===== config.mk =====
export PLATFORM = ihp-sg13g2
export DESIGN_NAME = rom_fetch_unit
export DESIGN_NICKNAME = d
export VERILOG_FILES = /design/src/rtl/rom_fetch_unit.sv
export SDC_FILE = /design/constraint.sdc
export NUM_CORES = 1
export LEC_CHECK = 0
export ABC_CLOCK_PERIOD_IN_PS = 1100
export BUFFER_PORTS_ARGS = -buffer_cell sg13g2_buf_2
export CAP_MARGIN = 20
export CORE_UTILIZATION = 36
export DETAILED_ROUTE_END_ITERATION = 16
export GPL_TIMING_DRIVEN = 0
export PLACE_DENSITY = 0.58
export SYNTH_ARGS = -nofsm -noshare
export SYNTH_HDL_FRONTEND = slang
export SYNTH_SLANG_ARGS = --single-unit

===== constraint.sdc =====
create_clock -name clk -period 1.1 [get_ports clk]
set_input_delay 0.165 -clock clk [delete_from_list [all_inputs] [get_ports clk]]
set_output_delay 0.165 -clock clk [all_outputs]
set_load 0.02 [all_outputs]

===== src/rtl/rom_fetch_unit.sv =====
// Instruction fetch front end: PC, ROM read issue, return FIFO, redirect, halt on error.
// Define FETCH_PERF_EN to add the perf_fetch_cnt / perf_stall_cnt counters.
module rom_fetch_unit #(
   parameter int unsigned DATA_WIDTH = 16,
   parameter int unsigned ADDR_WIDTH = 8,
   parameter logic [ADDR_WIDTH-1:0] RESET_PC = '0,
   parameter int unsigned DEPTH = 2
) (
   input  logic                  clk,
   input  logic                  rst,
   output logic [ADDR_WIDTH-1:0] rom_addr,
   output logic                  rom_en,
   input  logic [DATA_WIDTH-1:0] rom_data,
   input  logic                  rom_error,
   input  logic                  redirect_valid,
   input  logic [ADDR_WIDTH-1:0] redirect_pc,
   output logic                  instr_valid,
   input  logic                  instr_ready,
   output logic [DATA_WIDTH-1:0] instr_data,
   output logic [ADDR_WIDTH-1:0] instr_pc,
   output logic                  instr_err,
`ifdef FETCH_PERF_EN
   output logic [31:0]           perf_fetch_cnt,
   output logic [31:0]           perf_stall_cnt,
`endif
   output logic                  halted
);

   localparam int unsigned PW = $clog2(DEPTH);
   localparam int unsigned CW = PW + 1;

   typedef enum logic {RUN, HALT} state_t;

   typedef struct packed {
      logic [DATA_WIDTH-1:0] data;
      logic [ADDR_WIDTH-1:0] pc;
      logic                  err;
   } entry_t;

   state_t                state_q, state_d;
   logic [ADDR_WIDTH-1:0] pc_q, pc_d;
   logic [CW-1:0]         cnt_q, cnt_d;
   logic [PW-1:0]         wptr_q, wptr_d;
   logic [PW-1:0]         rptr_q, rptr_d;
   logic                  infl_q, infl_d;
   logic [ADDR_WIDTH-1:0] iaddr_q, iaddr_d;
   entry_t                fifo_q [DEPTH];
   entry_t                fifo_d [DEPTH];

   logic [CW:0] occ;
   logic        issue;
   logic        push;
   logic        pop;
   entry_t      head;

   // Space is judged on registered occupancy plus the outstanding read.
   assign occ   = {1'b0, cnt_q} + {{CW{1'b0}}, infl_q};
   assign issue = !rst && (state_q == RUN) && !redirect_valid &&
                  (occ < (CW+1)'(DEPTH));
   assign push  = infl_q && !redirect_valid;
   assign pop   = instr_valid && instr_ready && !redirect_valid;
   assign head  = fifo_q[rptr_q];

   assign rom_en      = issue;
   assign rom_addr    = pc_q;
   assign instr_valid = (cnt_q != '0);
   assign instr_data  = instr_valid ? head.data : '0;
   assign instr_pc    = instr_valid ? head.pc : '0;
   assign instr_err   = instr_valid ? head.err : 1'b0;
   assign halted      = (state_q == HALT);

   always_comb begin
      state_d = state_q;
      pc_d    = pc_q;
      cnt_d   = cnt_q;
      wptr_d  = wptr_q;
      rptr_d  = rptr_q;
      infl_d  = 1'b0;
      iaddr_d = iaddr_q;
      fifo_d  = fifo_q;
      if (redirect_valid) begin
         pc_d    = redirect_pc;
         cnt_d   = '0;
         wptr_d  = '0;
         rptr_d  = '0;
         state_d = RUN;
      end else begin
         if (issue) begin
            pc_d    = pc_q + ADDR_WIDTH'(1);
            iaddr_d = pc_q;
            infl_d  = 1'b1;
         end
         if (push) begin
            fifo_d[wptr_q] = '{data: rom_data, pc: iaddr_q, err: rom_error};
            wptr_d         = wptr_q + PW'(1);
         end
         if (pop) begin
            rptr_d = rptr_q + PW'(1);
         end
         cnt_d = cnt_q + CW'(push) - CW'(pop);
         unique case (state_q)
            RUN:     if (push && rom_error) state_d = HALT;
            HALT:    state_d = HALT;
            default: state_d = RUN;
         endcase
      end
   end

   always_ff @(posedge clk) begin
      if (rst) begin
         state_q <= RUN;
         pc_q    <= RESET_PC;
         cnt_q   <= '0;
         wptr_q  <= '0;
         rptr_q  <= '0;
         infl_q  <= 1'b0;
         iaddr_q <= '0;
         for (int i = 0; i < DEPTH; i++) begin
            fifo_q[i] <= '0;
         end
      end else begin
         state_q <= state_d;
         pc_q    <= pc_d;
         cnt_q   <= cnt_d;
         wptr_q  <= wptr_d;
         rptr_q  <= rptr_d;
         infl_q  <= infl_d;
         iaddr_q <= iaddr_d;
         fifo_q  <= fifo_d;
      end
   end

`ifdef FETCH_PERF_EN
   logic [31:0] fetch_cnt_q, fetch_cnt_d;
   logic [31:0] stall_cnt_q, stall_cnt_d;

   // Saturating counters; redirect leaves them alone.
   always_comb begin
      fetch_cnt_d = fetch_cnt_q;
      stall_cnt_d = stall_cnt_q;
      if (issue && (fetch_cnt_q != '1)) begin
         fetch_cnt_d = fetch_cnt_q + 32'd1;
      end
      if (instr_valid && !instr_ready && (stall_cnt_q != '1)) begin
         stall_cnt_d = stall_cnt_q + 32'd1;
      end
   end

   always_ff @(posedge clk) begin
      if (rst) begin
         fetch_cnt_q <= '0;
         stall_cnt_q <= '0;
      end else begin
         fetch_cnt_q <= fetch_cnt_d;
         stall_cnt_q <= stall_cnt_d;
      end
   end

   assign perf_fetch_cnt = fetch_cnt_q;
   assign perf_stall_cnt = stall_cnt_q;
`endif

endmodule


==> flow_metrics.tcl <==
set metrics [dict create \
    status "complete, but fails checks" \
    violations "max-fanout violations, negative setup slack" \
    die_area_sq_um 29200 \
    yosysMostFrequentCell "nand2_1" \
    core-area_sq_um 17900 \
    final_nets 694 \
    start_util_pct 37.2 \
    rsz0062_at_grt "true" \
    cts_sinks 72 \
    synthCells 438 \
    finalMaxSlewViolations 0 \
    hpwlAfterDp_mm 11.0 \
    tightest_slew_ns 0.206 \
    drtIter0Drc 132 \
    synth_top_area_cell "dfrbpq_1" \
    place_ws_ns -0.344 \
    whs_ns 0.0186 \
    clkSlewWorstSetupHoldPaths_ns 0.03 \
    synth_compound_area_share_pct 15.4 \
    area_growth_pct 49.2 \
    period_share_pct 112 \
    ys_seq_area_share_pct 53.0 \
    synth_top_area_share_pct 53.0 \
    synth_mux_area_share_pct 0.273 \
    avgSynthCellArea_sq_um 15.2 \
    fillers 1017 \
    worstPathArrival_ns 1.07 \
    htreeDepth 4 \
    p_leak_nw 567 \
    grt_pass1_vias 3665 \
    row_count 35 \
    multi_input_comb_area_sq_um 2960 \
    port_buffers 62 \
    grt_max_degree 17 \
    syn-cell-area_sq_um 6650 \
    die_h_microns 171 \
    synth.distinct_cells 26 \
    fin_ws_ns -0.133 \
    worstSetupPathType "flip-flop to output pin" \
    grt_pass1_wl_mm 23.3 \
    synth_comb_area_leader "simple AND/OR/NAND/NOR gates" \
    synth_simple_gate_area_share_pct 24.7 \
    hold_viol_final 0 \
    required_ns 0.94 \
    post_drt_via_cell_ratio 5.21 \
    grt_antenna_before_repair 0 \
    first_pass_iters 4 \
    max_cap_violations 0 \
    final_area_sq_um 9920 \
    min-delay-path-class "input port to flip-flop" \
    powerDensity_nw_per_um2 593 \
    ff_latch_area_sq_um 3530 \
    ctsLongestPathBuffers 2 \
    slew_headroom_pct 91.8 \
    wl_per_cell_microns 22.6 \
    gp_congestion 0.510 \
    boundaryPins 65 \
    clk_latency_ns 0.33 \
    drc_errors 0 \
    antenna_cells 0 \
    crit_fanout 6 \
    postPlaceCellArea_sq_um 7920 \
    finalSetupViolations 31 \
    ant_nets 0 \
    yosys.area_share.xor_xnor_pct 0.655 \
    synthTopCellsByCount "148 x nand2_1, 99 x a21oi_1, 72 x dfrbpq_1" \
    fanout_violations 1 \
    cts_tree "built" \
    max-vdd-ir-drop_mv 12.5 \
    dominantRegCellSynth "dfrbpq_1" \
    dr_total_vias 3497 \
    cts_root_buffer "buf_4" \
    ys.warnings.count 1 \
    drive_gt1_share_pct 27.9 \
    end_kind "output pin" \
    skew_ns 0.00318 \
    numCtsBuffers 17 \
    tap_cells 0 \
    start_kind "flip-flop" \
    overflow 0 \
    totalWireLength_mm 15.1 \
    synthTopCellsByArea "dfrbpq_1 53%, nand2_1 16%, a21oi_1 13%, nand2b_1 3.7%, buf_1 1.9%" \
    die_x_microns 171 \
    period_minus_slack_ns 1.23 \
    max_freq_mhz 811 \
    globalRouteTotalUtil_pct 7.21 \
    yosys_register_bits 72 \
]
-- placed cells by master (no fill, tap or decap), drive strengths merged --
| cell | count |
|---|---|
| a21oi | 99 |
| a221oi | 2 |
| a22oi | 4 |
| and2 | 2 |
| buf | 172 |
| dfrbpq | 72 |
| dlygate4sd3 | 15 |
| inv | 15 |
| mux2 | 1 |
| nand2 | 148 |
| nand2b | 27 |
| nand3 | 3 |
| nand4 | 2 |
| nor2 | 10 |
| nor2b | 7 |
| nor3 | 5 |
| nor4 | 2 |
| o21ai | 6 |
| or2 | 3 |
| or4 | 1 |
| tiehi | 72 |
| xnor2 | 1 |
| xor2 | 2 |
-- sequential cells by signal (all words and copies together) (netlist names) --
name / cells
fifo_q: 50
cnt_q: 2
infl_q: 1
halted: 1
rom_addr: 8
rptr_q: 1
wptr_q: 1
iaddr_q: 8
-- timing repair --
item	4_1_cts	5_1_grt
hold endpoints to repair	17	4
pin swaps	12	33
hold buffers	11	4
setup endpoints to repair	74	83
gates resized for setup	82	86
setup buffers	27	19
-- routing by layer --
layer,routed length [microns],part of all wire [%],vias up,global-route usage (%)
Metal2,7810,52,1541,17.0
Metal5,0,0,-,0
Metal3,6850,45,61,12.1
Metal1,-,-,1895,-
Metal4,484,3.2,0,0.234
-- worst paths after layout --
kind	start	endpoint	slack [ns]	cells past startpoint
min	rom_data[5]	fifo_q[39]	0.02	3
max	rptr_q	instr_pc[7]	-0.13	5
min reg2reg	fifo_q[45]	fifo_q[45]	0.30	2
max reg2reg	cnt_q[1]	rom_addr[4]	-0.06	8
-- kinds of logic (layout without fill, tap and decap cells) --
| group | count (synthesis) | count (layout) |
|---|---|---|
| flip-flops | 72 | 72 |
| multiplexers | 1 | 1 |
| XOR/XNOR | 3 | 3 |
| AO/OA/AOI/OAI | 111 | 111 |
| other | 1 | 72 |
| AND/OR/NAND/NOR | 210 | 210 |
| buffers and inverters | 40 | 202 |
-- power breakdown --
| group | total [W] | internal (W) | switching [W] |
|---|---|---|---|
| sequential | 0.00364 | 0.00361 | 0.0000331 |
| combinational | 0.000402 | 0.000190 | 0.000212 |
| clock | 0.00184 | 0.00112 | 0.000723 |
| total | 0.00588 | 0.00492 | 0.000968 |
-- layout make-up --
| cell class | count | share of cell area (%) |
|---|---|---|
| Clock inverter | 8 | 0.439 |
| Multi-Input combinational cell | 325 | 29.8 |
| Tie cell | 72 | 5.27 |
| Clock buffer | 17 | 3.95 |
| Buffer | 28 | 4.46 |
| Timing Repair Buffer | 142 | 20.0 |
| Inverter | 7 | 0.457 |
| Sequential cell | 72 | 35.6 |
-- stage by stage --
step	std cells	total power (W)	utilization, %	TNS (ns)
after CTS	653	0.00590	51.1	-4.22
after detailed placement	597	0.00398	44.2	-18.30
final	671	0.00588	55.4	-3.08
after global placement	571	0.00395	43.2	-4.14
after floorplan	509	0.00384	-	0
after global routing	671	0.00609	55.4	-5.70
-- worst max-delay path, stage by stage, from the launching register on --
cell,delay [ns]
dfrbpq_2,0.25
buf_8,0.11
buf_2,0.09
nand2b_1,0.09
a21oi_2,0.09
buf_8,0.10
Note: power is estimated with default switching activity, not from simulation.
